[src/rtl/bnn_pkg.sv]
// Shared sizing constants and scheduler state encoding for the BNN convolution stage.
package bnn_pkg;

  localparam int IMG_DIM = 28;
  localparam int K       = 3;
  localparam int N_FILT  = 8;
  localparam int MAX_OUT = 2;

  localparam int OUT_DIM = IMG_DIM - K + 1;
  localparam int CW      = $clog2(IMG_DIM);
  localparam int FW      = $clog2(N_FILT);

  typedef enum logic [2:0] {
    IDLE      = 3'd0,
    WAIT_LOAD = 3'd1,
    ISSUE     = 3'd2,
    DRAIN     = 3'd3,
    FINISH    = 3'd4
  } sched_state_t;

endpackage

[src/rtl/win_counter.sv]
// Nested filter/row/col window counter; col is innermost and filter outermost.
module win_counter
  import bnn_pkg::*;
(
  input  logic          clk,
  input  logic          reset,
  input  logic          clr_i,
  input  logic          inc_i,
  output logic [FW-1:0] filt_o,
  output logic [CW-1:0] row_o,
  output logic [CW-1:0] col_o,
  output logic          last_o
);

  localparam logic [CW-1:0] DIM_MAX  = CW'(OUT_DIM - 1);
  localparam logic [FW-1:0] FILT_MAX = FW'(N_FILT - 1);

  logic [FW-1:0] filt_q, filt_d;
  logic [CW-1:0] row_q, row_d;
  logic [CW-1:0] col_q, col_d;

  always_comb begin
    filt_d = filt_q;
    row_d  = row_q;
    col_d  = col_q;
    if (clr_i) begin
      filt_d = '0;
      row_d  = '0;
      col_d  = '0;
    end else if (inc_i) begin
      if (col_q == DIM_MAX) begin
        col_d = '0;
        if (row_q == DIM_MAX) begin
          row_d  = '0;
          filt_d = (filt_q == FILT_MAX) ? '0 : filt_q + FW'(1);
        end else begin
          row_d = row_q + CW'(1);
        end
      end else begin
        col_d = col_q + CW'(1);
      end
    end
  end

  always_ff @(posedge clk) begin
    if (reset) begin
      filt_q <= '0;
      row_q  <= '0;
      col_q  <= '0;
    end else begin
      filt_q <= filt_d;
      row_q  <= row_d;
      col_q  <= col_d;
    end
  end

  assign filt_o = filt_q;
  assign row_o  = row_q;
  assign col_o  = col_q;
  assign last_o = (filt_q == FILT_MAX) && (row_q == DIM_MAX) && (col_q == DIM_MAX);

endmodule

[src/rtl/conv_sched.sv]
// Convolution window sequencer: issues every (filter,row,col) window to the datapath with
// bounded outstanding requests and writes the in-order result bits back to the feature map.
module conv_sched
  import bnn_pkg::*;
(
  input  logic          clk,
  input  logic          reset,
  input  logic          start,
  input  logic          load_done,
  output logic          busy,
  output logic          done,
  output logic          err,
  output logic          win_valid,
  input  logic          win_ready,
  output logic [FW-1:0] win_filt,
  output logic [CW-1:0] win_row,
  output logic [CW-1:0] win_col,
  input  logic          res_valid,
  input  logic          res_bit,
  output logic          fm_we,
  output logic [FW-1:0] fm_filt,
  output logic [CW-1:0] fm_row,
  output logic [CW-1:0] fm_col,
  output logic          fm_bit
);

  localparam int             IW        = $clog2(MAX_OUT + 1);
  localparam logic [IW-1:0]  MAX_OUT_C = IW'(MAX_OUT);

  sched_state_t  state_q, state_d;
  logic [IW-1:0] inflight_q, inflight_d;
  logic          err_q;
  logic          wr_done_q;

  logic          fm_we_q;
  logic          fm_bit_q;
  logic [FW-1:0] fm_filt_q;
  logic [CW-1:0] fm_row_q;
  logic [CW-1:0] fm_col_q;

  logic          launch;
  logic          accept;
  logic          res_ok;
  logic          iss_last;
  logic          wr_last;
  logic [FW-1:0] wr_filt;
  logic [CW-1:0] wr_row;
  logic [CW-1:0] wr_col;

  assign launch    = (state_q == IDLE) && start;
  assign win_valid = (state_q == ISSUE) && (inflight_q < MAX_OUT_C);
  assign accept    = win_valid && win_ready;
  // A result only counts when something is outstanding; anything else is spurious.
  assign res_ok    = res_valid && (inflight_q != '0);

  win_counter u_iss_cnt (
    .clk    (clk),
    .reset  (reset),
    .clr_i  (launch),
    .inc_i  (accept),
    .filt_o (win_filt),
    .row_o  (win_row),
    .col_o  (win_col),
    .last_o (iss_last)
  );

  win_counter u_wr_cnt (
    .clk    (clk),
    .reset  (reset),
    .clr_i  (launch),
    .inc_i  (res_ok),
    .filt_o (wr_filt),
    .row_o  (wr_row),
    .col_o  (wr_col),
    .last_o (wr_last)
  );

  always_comb begin
    state_d = state_q;
    unique case (state_q)
      IDLE:      if (start)              state_d = WAIT_LOAD;
      WAIT_LOAD: if (load_done)          state_d = ISSUE;
      ISSUE:     if (accept && iss_last) state_d = DRAIN;
      DRAIN:     if (wr_done_q && (inflight_q == '0)) state_d = FINISH;
      FINISH:                            state_d = IDLE;
      default:                           state_d = IDLE;
    endcase
  end

  always_comb begin
    inflight_d = inflight_q;
    if (accept && !res_ok) begin
      inflight_d = inflight_q + IW'(1);
    end else if (!accept && res_ok) begin
      inflight_d = inflight_q - IW'(1);
    end
  end

  always_ff @(posedge clk) begin
    if (reset) begin
      state_q    <= IDLE;
      inflight_q <= '0;
      err_q      <= 1'b0;
      wr_done_q  <= 1'b0;
      fm_we_q    <= 1'b0;
      fm_bit_q   <= 1'b0;
      fm_filt_q  <= '0;
      fm_row_q   <= '0;
      fm_col_q   <= '0;
    end else begin
      state_q    <= state_d;
      inflight_q <= inflight_d;
      fm_we_q    <= res_ok;
      if (res_valid && !res_ok) begin
        err_q <= 1'b1;
      end
      if (launch) begin
        wr_done_q <= 1'b0;
      end else if (res_ok && wr_last) begin
        wr_done_q <= 1'b1;
      end
      // Writeback stage: capture the result with the write-side window it belongs to.
      if (res_ok) begin
        fm_bit_q  <= res_bit;
        fm_filt_q <= wr_filt;
        fm_row_q  <= wr_row;
        fm_col_q  <= wr_col;
      end
    end
  end

  assign busy    = (state_q != IDLE);
  assign done    = (state_q == FINISH);
  assign err     = err_q;
  assign fm_we   = fm_we_q;
  assign fm_bit  = fm_bit_q;
  assign fm_filt = fm_filt_q;
  assign fm_row  = fm_row_q;
  assign fm_col  = fm_col_q;

endmodule

[config.mk]
export PLATFORM = asap7
export DESIGN_NAME = conv_sched
export DESIGN_NICKNAME = d
export VERILOG_FILES = /design/src/rtl/bnn_pkg.sv /design/src/rtl/win_counter.sv /design/src/rtl/conv_sched.sv
export SDC_FILE = /design/constraint.sdc
export NUM_CORES = 1
export LEC_CHECK = 0
export BUFFER_PORTS_ARGS = -buffer_cell BUFx2_ASAP7_75t_R
export CORE_UTILIZATION = 35
export CORNER = TC
export CTS_CLUSTER_DIAMETER = 40
export DETAILED_ROUTE_END_ITERATION = 12
export PLACE_DENSITY = 0.67
export SYNTH_ARGS = -nofsm -noshare
export SYNTH_HDL_FRONTEND = slang
export SYNTH_SLANG_ARGS = --single-unit
export TNS_END_PERCENT = 20
[constraint.sdc]
# times in ps, capacitances in fF
create_clock -name clk -period 270 [get_ports clk]
set_input_delay 54 -clock clk [delete_from_list [all_inputs] [get_ports clk]]
set_output_delay 54 -clock clk [all_outputs]
set_load 0.5 [all_outputs]
==> impl_metrics.ini, run 1 <==
[die]
die_w_um = 11.8
num_rows = 36
ios = 39
initial_core_util_pct = 35.5
fp.coreArea_um2 = 95.0
die_area_um2 = 140
fp.dieH_um = 11.8

[timing]
fin_skew_ps = 6.48
worst_pin_slew_ps = 70.4
drv_slew = 0
setup_viol = 0
grt_setup_unrepaired = yes
worst_slack_ps = 0.268
min_period_over_period_pct = 99.9
min_period_ps = 270
maxSlewHeadroom_pct = 78.0
finalHoldViolations = 0
tns_ps = 0
hold_slack_ps = 27.6
clock.fmax_ghz = 3.71

[clocking]
htreeDepth = 2
cts_buffers = 5
root_buffer = BUFx2
clock_path_buffers = 2
path_clk_slew_ps = 44
cts_sinks = 48
cts_tree = done
cts_hold_buf = 0
insertion_delay_ps = 57

[power_and_ir_drop]
power-per-cell-area_nw_per_um2 = 10600
ir_worst_vdd_v = 0.00380
fin_total_pwr_uw = 445
p_leak_uw = 0.0429

[setup_path]
crit_path_end = u_wr_cnt.filt_o[1]
worst-setup-path-type = reg -> reg
path_cells = BUFx3 -> AND2x4 -> OR3x1 -> OR5x1 -> XOR2x2 -> AND2x2
max_stage_delay_ps = 62
ff2ff_setup_slack_ps = 0.3
rr_endpoint = u_wr_cnt.filt_o[1]
cp.arrival_ps = 317
rr_worst_depth = 6
r2r-start = inflight_q[1]
required_ps = 318
path_max_fanout = 4
cp-start-kind = flip-flop
crit_path_top_delay_cell = DFFHQNx1
critPathLaunch = inflight_q[1]
crit_path_end_kind = flip-flop

[route]
wl_per_cell_um = 1.52
drc_errors = 0
dr_total_vias = 2578
dr.pass1.iters = 4
routed_wl_um = 634
via_per_inst = 6.17
antenna_left = 0
first_iter_violations = 51

[synthesis]
synthCells = 274
ys_types = 29
ys_ff_latch = 48
netlist_area_um2 = 33.8
synthesis.nets = 281
yosys_warnings = 1
seq_area_frac_synth_pct = 41.5
synth.avg_cell_area_um2 = 0.123

[placed_design]
place_congestion = 0.550
port_buffers = 38
dp_hpwl_um = 498
pre_cts_ws_ps = -5.76
dp_cells = 407

[grt]
grt_first_pass_wirelength_mm = 1.06
grt_use_total_pct = 5.70
overflow = 0
grt_pass1_vias = 2421
grt_max_degree = 15

[outcome]
status = finished, final reports clean

[hold_path]
hold_class = in -> reg

[cells_and_area]
multi_input_area_um2 = 16.5
syn_to_final_growth_pct = 24.1
fill_cells = 487
final-instance-count-excl-fill = 418
drive_above_1_share_pct = 39.6
finalNetCount = 353
seqCellArea_um2 = 14.0
diodes = 0

[job]
maxCapViolCount = 0
-- what timing repair did --
action / 4_1_cts / 5_1_grt
gates resized for setup: 3 / 6
pin swaps: 5 / 5
setup buffers: 2 / 2
endpoints found under the setup margin: 5 / 13
-- cell families after synthesis --
group / after synthesis / synth area share, %
flip-flops: 48 / 41.5
AND/OR/NAND/NOR: 94 / 25.8
AO/OA/AOI/OAI: 63 / 20.1
buffers and inverters: 64 / 10.2
XOR/XNOR: 5 / 2.42
-- layout make-up --
type,instances,area share (%)
multi-input combinational,162,39.5
sequential,48,33.4
timing repair buffer,80,15.6
inverter,49,5.22
tap,72,5.01
clock buffer,5,0.870
clock inverter,2,0.348
-- synthesized netlist by cell type (all sizes together) --
master / number / area [µm²]
AO21: 18 / 1.57
OR4: 11 / 1.12
OA21: 7 / 0.714
AND2: 10 / 0.875
AOI211: 1 / 0.175
AND4: 6 / 0.612
DFFHQN: 48 / 14.0
AO32: 1 / 0.117
INV: 49 / 2.16
BUF: 15 / 1.30
OAI21: 12 / 1.40
OR2: 1 / 0.0875
OA211: 19 / 2.22
NAND2: 13 / 1.20
XNOR2: 4 / 0.656
OR5: 5 / 0.583
AND3: 21 / 1.85
AOI21: 5 / 0.583
OR3: 22 / 1.94
XOR2: 1 / 0.160
NOR2: 5 / 0.437
-- layout by cell type (no fill, tap or decap), types with 11 or more instances in the layout --
cell	n
AO21x1	18
OR4x1	11
AND3x1	19
INVx1	46
OAI21x1	12
DFFHQNx1	48
NAND2x1	12
BUFx2	41
OA211x2	19
BUFx3	43
OR3x1	20
-- critical path: cells and delay by family (launching register included) --
family	cells	cell delay, ps
and+or+nand+nor	4	135
DFF	1	62
xor gates and xnor gates	1	39
buffers and inverters	1	24
-- routing by layer --
metal,GRT usage (%),vias to the layer above,routed length [µm],share of wire (%)
M5,2.35,0,31,4.9
M2,12.8,1358,256,40
M1,-,1076,-,-
M4,1.28,31,38,6.0
M7,0,-,0,0
M6,0,0,0,0
M3,11.5,113,308,49
-- through the flow --
| step | utilization, % | area [µm²] |
|---|---|---|
| 2_1_floorplan | - | 33.8 |
| 3_5_place_dp | 42.8 | 40.6 |
| 5_1_grt | 44.1 | 41.9 |
| 3_3_place_gp | 42.8 | 40.6 |
| 4_1_cts | 43.7 | 41.5 |
| 6_report | 44.1 | 41.9 |
-- worst min-delay path by stage --
stage          startpoint   endpoint  slack, ps  depth (start not counted)
2_1_floorplan   wr_done_q  wr_done_q         54                          1
3_3_place_gp    wr_done_q  wr_done_q         56                          1
3_5_place_dp    wr_done_q  wr_done_q         57                          1
4_1_cts             reset  fm_col[0]         26                          3
5_1_grt             reset  fm_col[0]         25                          3
6_report            reset  fm_col[0]         28                          3
-- report_power, final --
part	leakage, µW	total (µW)	internal [µW]	switching [µW]
clock	0.000495	90.2	22.3	67.9
sequential	0.0105	229	224	4.75
combinational	0.0319	126	69.5	56.8
total	0.0429	445	316	129
-- sequential cells by signal, indices dropped and copies added (netlist names) --
signal / count
u_wr_cnt.row_o: 5
u_iss_cnt.row_o: 5
fm_bit: 1
u_wr_cnt.col_o: 5
u_iss_cnt.filt_o: 3
err: 1
inflight_q: 2
fm_we: 1
fm_filt: 3
u_wr_cnt.filt_o: 3
state_q: 3
fm_col: 5
fm_row: 5
u_iss_cnt.col_o: 5
wr_done_q: 1
Note: power is estimated with default switching activity, not from simulation.
==> inputs of run 2 (changes only) <==
--- a/config.mk
+++ b/config.mk
@@ -11,6 +11,7 @@
 export CTS_CLUSTER_DIAMETER = 40
 export DETAILED_ROUTE_END_ITERATION = 12
 export PLACE_DENSITY = 0.67
+export RECOVER_POWER = 25
 export SYNTH_ARGS = -nofsm -noshare
 export SYNTH_HDL_FRONTEND = slang
 export SYNTH_SLANG_ARGS = --single-unit
==> run 2 against run 1 <==
The run now ends with negative setup slack unresolved. Combinational power is essentially flat. Maximum frequency shrank 0.37%. First-iteration DRC count is 2.0% lower. Cell count is the same. Register-to-register slack hardly changed. Die area stayed put. Clock skew about the same. Highest routed layer unchanged.
==> impl_metrics.ini, run 2 (synthesized netlist as in run 1, its figures left out) <==
[outcome]
status = complete, but fails checks
violations = negative setup slack

[setup_path]
rr_worst_depth = 6
worst-setup-path-type = reg -> reg
ff2ff_setup_slack_ps = -0.7
crit_path_end_kind = flip-flop
path_max_fanout = 4
path_cells = BUFx3 -> AND2x4 -> OR3x1 -> OR5x1 -> XOR2x2 -> AND2x2
rr_endpoint = u_wr_cnt.filt_o[1]
cp.buffers_inverters = 1
r2r-start = inflight_q[1]
crit_path_top_delay_cell = DFFHQNx1
required_ps = 318
critical_path.top_delay_family = simple AND/OR/NAND/NOR gates
max_stage_delay_ps = 62
cp-start-kind = flip-flop
cp.arrival_ps = 318

[grt]
grt_max_degree = 15
grt_pass1_vias = 2421
grt_use_total_pct = 5.70
grt_first_pass_wirelength_mm = 1.06
overflow = 0

[cells_and_area]
syn_to_final_growth_pct = 24.0
multi_input_area_um2 = 16.5
drive_above_1_share_pct = 39.6
final_common_cell = DFFHQNx1
post-route-util_pct = 44.0
seqCellArea_um2 = 14.0
most-common-layout-cells = DFFHQNx1 (48), INVx1 (46), BUFx2 (43)
fill_cells = 489
finalNetCount = 353
diodes = 0

[placed_design]
place_congestion = 0.550
port_buffers = 38
dp_hpwl_um = 498

[route]
wl_per_cell_um = 1.52
dr.pass1.iters = 4
antenna_left = 0
first_iter_violations = 50
dr_total_vias = 2587
drc_errors = 0
via_per_inst = 6.19
routed_wl_um = 634

[power_and_ir_drop]
power-per-cell-area_nw_per_um2 = 10600
p_leak_uw = 0.0428
ir_worst_vdd_v = 0.00380
fin_total_pwr_uw = 445

[die]
die_w_um = 11.8
ios = 39
num_rows = 36
fp.coreArea_um2 = 95.0
die_area_um2 = 140
initial_core_util_pct = 35.5
fp.dieH_um = 11.8

[hold_path]
hold-path-cell-count = 3
worstHoldEndpoint = fm_col[0]
hold_class = in -> reg
hold_start = reset

[clocking]
cts_tree = done
insertion_delay_ps = 57
clock_path_buffers = 2
cts_buffers = 5
path_clk_slew_ps = 44
cts_sinks = 48
cts_hold_buf = 0
htreeDepth = 2
root_buffer = BUFx2

[job]
maxCapViolCount = 0

[timing]
fin_skew_ps = 6.49
finalHoldViolations = 0
tns_ps = -0.745
maxSlewHeadroom_pct = 78.5
worst_slack_ps = -0.745
min_period_over_period_pct = 100
setup_viol = 1
clock.fmax_ghz = 3.69
grt_setup_unrepaired = yes
min_period_ps = 271
worst_pin_slew_ps = 68.8
drv_slew = 0
[run 2: cell types whose count changed in the layout (fill, tap and decap cells not counted)]
cell   delta
BUFx2     +2
BUFx3     -2
[run 2: how the worst max path moves through the flow]
stage | start | cells past startpoint | endpoint | slack, ps
detailed placement | win_ready | 6 | state_q[0] | -6
floorplan | state_q[0] | 7 | u_iss_cnt.filt_o[1] | -10
finish | inflight_q[1] | 6 | u_wr_cnt.filt_o[1] | -0.7
global placement | win_ready | 7 | u_iss_cnt.row_o[3] | -3
global route | state_q[0] | 5 | win_valid | -7
CTS | inflight_q[1] | 6 | u_wr_cnt.filt_o[1] | -3
[run 2: layout make-up]
cell class / count / share of cell area, %
timing repair buffer: 80 / 15.5
inverter: 49 / 5.23
clock buffer: 5 / 0.871
multi-input combinational: 162 / 39.5
sequential: 48 / 33.4
clock inverter: 2 / 0.348
tap: 72 / 5.02
[run 2: where the power goes]
group | internal [µW] | total (µW) | switching [µW]
clock network | 22.3 | 89.9 | 67.7
logic | 69.1 | 126 | 56.8
registers | 224 | 229 | 4.74
total | 315 | 445 | 129
[run 2: what timing repair did]
item,in CTS,in global routing
pin swaps,5,5
setup buffers,2,2
cloned,0,0
gates resized for setup,3,6
endpoints found under the hold margin,0,0
endpoints found under the setup margin,5,13
[run 2: worst register-to-register path: stages, from the launching register on]
cell and delay, ps:
DFFHQNx1 62, BUFx3 24, AND2x4 18, OR3x1 38
OR5x1 62, XOR2x2 39, AND2x2 19
[run 2: per-stage QoR]
stage	hold slack (ps)	area, µm²	setup WS [ps]	instances
finish	27.7	41.8	-0.745	418
detailed placement	57.4	40.6	-5.76	407
CTS	25.8	41.5	-2.66	416
global placement	56.0	40.6	-3.27	407
floorplan	54.3	33.8	-10.5	274
global route	25.1	41.8	-7.46	418
[run 2: metal layers]
metal  up-vias  GRT usage [%]  wire length (µm)
M6           0              0                 0
M3         121           11.5               307
M4          32           1.28                42
M2        1358           12.8               253
M1        1076              -                 -
M7           -              0                 0
M5           0           2.35                31
==> inputs of run 3 (changes only) <==
--- a/config.mk
+++ b/config.mk
@@ -6,12 +6,14 @@
 export NUM_CORES = 1
 export LEC_CHECK = 0
 export BUFFER_PORTS_ARGS = -buffer_cell BUFx2_ASAP7_75t_R
+export CAP_MARGIN = 20
 export CORE_UTILIZATION = 35
 export CORNER = TC
 export CTS_CLUSTER_DIAMETER = 40
 export DETAILED_ROUTE_END_ITERATION = 12
 export PLACE_DENSITY = 0.67
 export RECOVER_POWER = 25
+export SETUP_SLACK_MARGIN = 50.0
 export SYNTH_ARGS = -nofsm -noshare
 export SYNTH_HDL_FRONTEND = slang
 export SYNTH_SLANG_ARGS = --single-unit
==> run 3 against run 2 <==
The flow now finishes without violations. Critical path depth decreased by 1. Wire length up 7.1%. First-iteration DRC count rose by 26%. Clock power grew 55%. Critical path type unchanged. Largest power group unchanged.
==> impl_metrics.ini, run 3 (synthesized netlist as in run 1, its figures left out) <==
[outcome]
status = finished, final reports clean

[timing]
clock.fmax_ghz = 3.71
maxSlewHeadroom_pct = 75.2
setup_viol = 0
finalHoldViolations = 0
fin_skew_ps = 6.88
min_period_ps = 269
hold_slack_ps = 30.7
drv_slew = 0
worst_pin_slew_ps = 79.2
grt_setup_unrepaired = yes
min_period_over_period_pct = 99.8

[cells_and_area]
final_cell_area_um2 = 43.6
most-common-layout-cells = BUFx3 (52), DFFHQNx1 (48), INVx1 (38)
final-instance-count-excl-fill = 424
syn_to_final_growth_pct = 29.1
finalNetCount = 359
drive_above_1_share_pct = 43.5
final_common_cell = BUFx3
diodes = 0
post-route-util_pct = 45.9
fill_cells = 493

[die]
fp.dieH_um = 11.8
ios = 39
die_w_um = 11.8
fp.coreArea_um2 = 95.0
initial_core_util_pct = 35.5
die_area_um2 = 140
num_rows = 36

[setup_path]
ff2ff_setup_slack_ps = 0.6
cp.arrival_ps = 315
critPathLaunch = inflight_q[1]
path_max_fanout = 5
cp-start-kind = flip-flop
r2r-start = inflight_q[1]
required_ps = 316
crit_path_end_kind = flip-flop
worst-setup-path-type = reg -> reg

[route]
first_iter_violations = 63
drc_errors = 0
via_per_inst = 6.31
antenna_left = 0
routed_wl_um = 679
wl_per_cell_um = 1.60
dr.pass1.iters = 4
top_layer_used = M5
dr_total_vias = 2675
wl_m2_um = 260
wl_m3_um = 336
wl_m4_um = 53

[power_and_ir_drop]
ir_worst_vdd_v = 0.00444
power-per-cell-area_nw_per_um2 = 11700
p_leak_uw = 0.0465
fin_total_pwr_uw = 509

[clocking]
cts_sinks = 48
cts_tree = done
path_clk_slew_ps = 44
cts_hold_buf = 0
root_buffer = BUFx2
insertion_delay_ps = 57
htreeDepth = 2
cts_buffers = 5
clock_path_buffers = 2

[placed_design]
place_congestion = 0.552
port_buffers = 38
place_area_um2 = 40.6
dp_hpwl_um = 500
dp_cells = 405

[grt]
grt_use_total_pct = 5.93
grt_pass1_vias = 2473
overflow = 0
grt_max_degree = 15
grt_first_pass_wirelength_mm = 1.09

[hold_path]
hold_start = reset
hold_class = in -> reg

[job]
maxCapViolCount = 0
## run 3: per-stage QoR
stage / setup TNS (ps) / setup slack, ps
3_3_place_gp: -15.9 / -6.35
2_1_floorplan: -10.5 / -10.5
5_1_grt: -15.6 / -8.64
6_report: 0 / 0.597
4_1_cts: 0 / 0.203
3_5_place_dp: -36.6 / -11.2
## run 3: power by group
group	switching [µW]	leakage (µW)	internal, µW	total (µW)
Combinational	63.6	0.0346	78.1	142
Sequential	4.66	0.0105	224	229
Clock	67.5	0.00136	71.1	139
## run 3: timing repair
item	in CTS	in global routing
endpoints found under the setup margin	39	53
pin swaps	6	31
setup buffers	6	5
gates resized for setup	7	31
cloned	1	0
## run 3: cell type report
type                       count  area [µm²]  area share [%]
multi-input combinational    163        16.8            38.5
sequential                    48        14.0            32.1
timing repair buffer          85        7.41            17.0
inverter                      49        2.30            5.29
tap                           72        2.10            4.82
clock buffer                   7        1.01            2.31
## run 3: worst paths after layout
kind | cells past startpoint | endpoint
worst min register to register | 1 | wr_done_q
worst max register to register | 5 | state_q[0]
worst min-delay path | 3 | fm_col[0]
worst max-delay path | 5 | state_q[0]
## run 3: worst max-delay path, cell delays in order (launching register included)
cell      delay [ps]
DFFHQNx1          65
INVx1             21
OR5x2             66
OR5x1             63
OAI21x1           19
OA21x2            23
## run 3: per-layer routing
layer	up-vias	global-route usage, %
M1	1092	-
M2	1398	13.1
M3	151	12.3
M4	34	1.40
M5	0	2.08
M6	0	0
M7	-	0
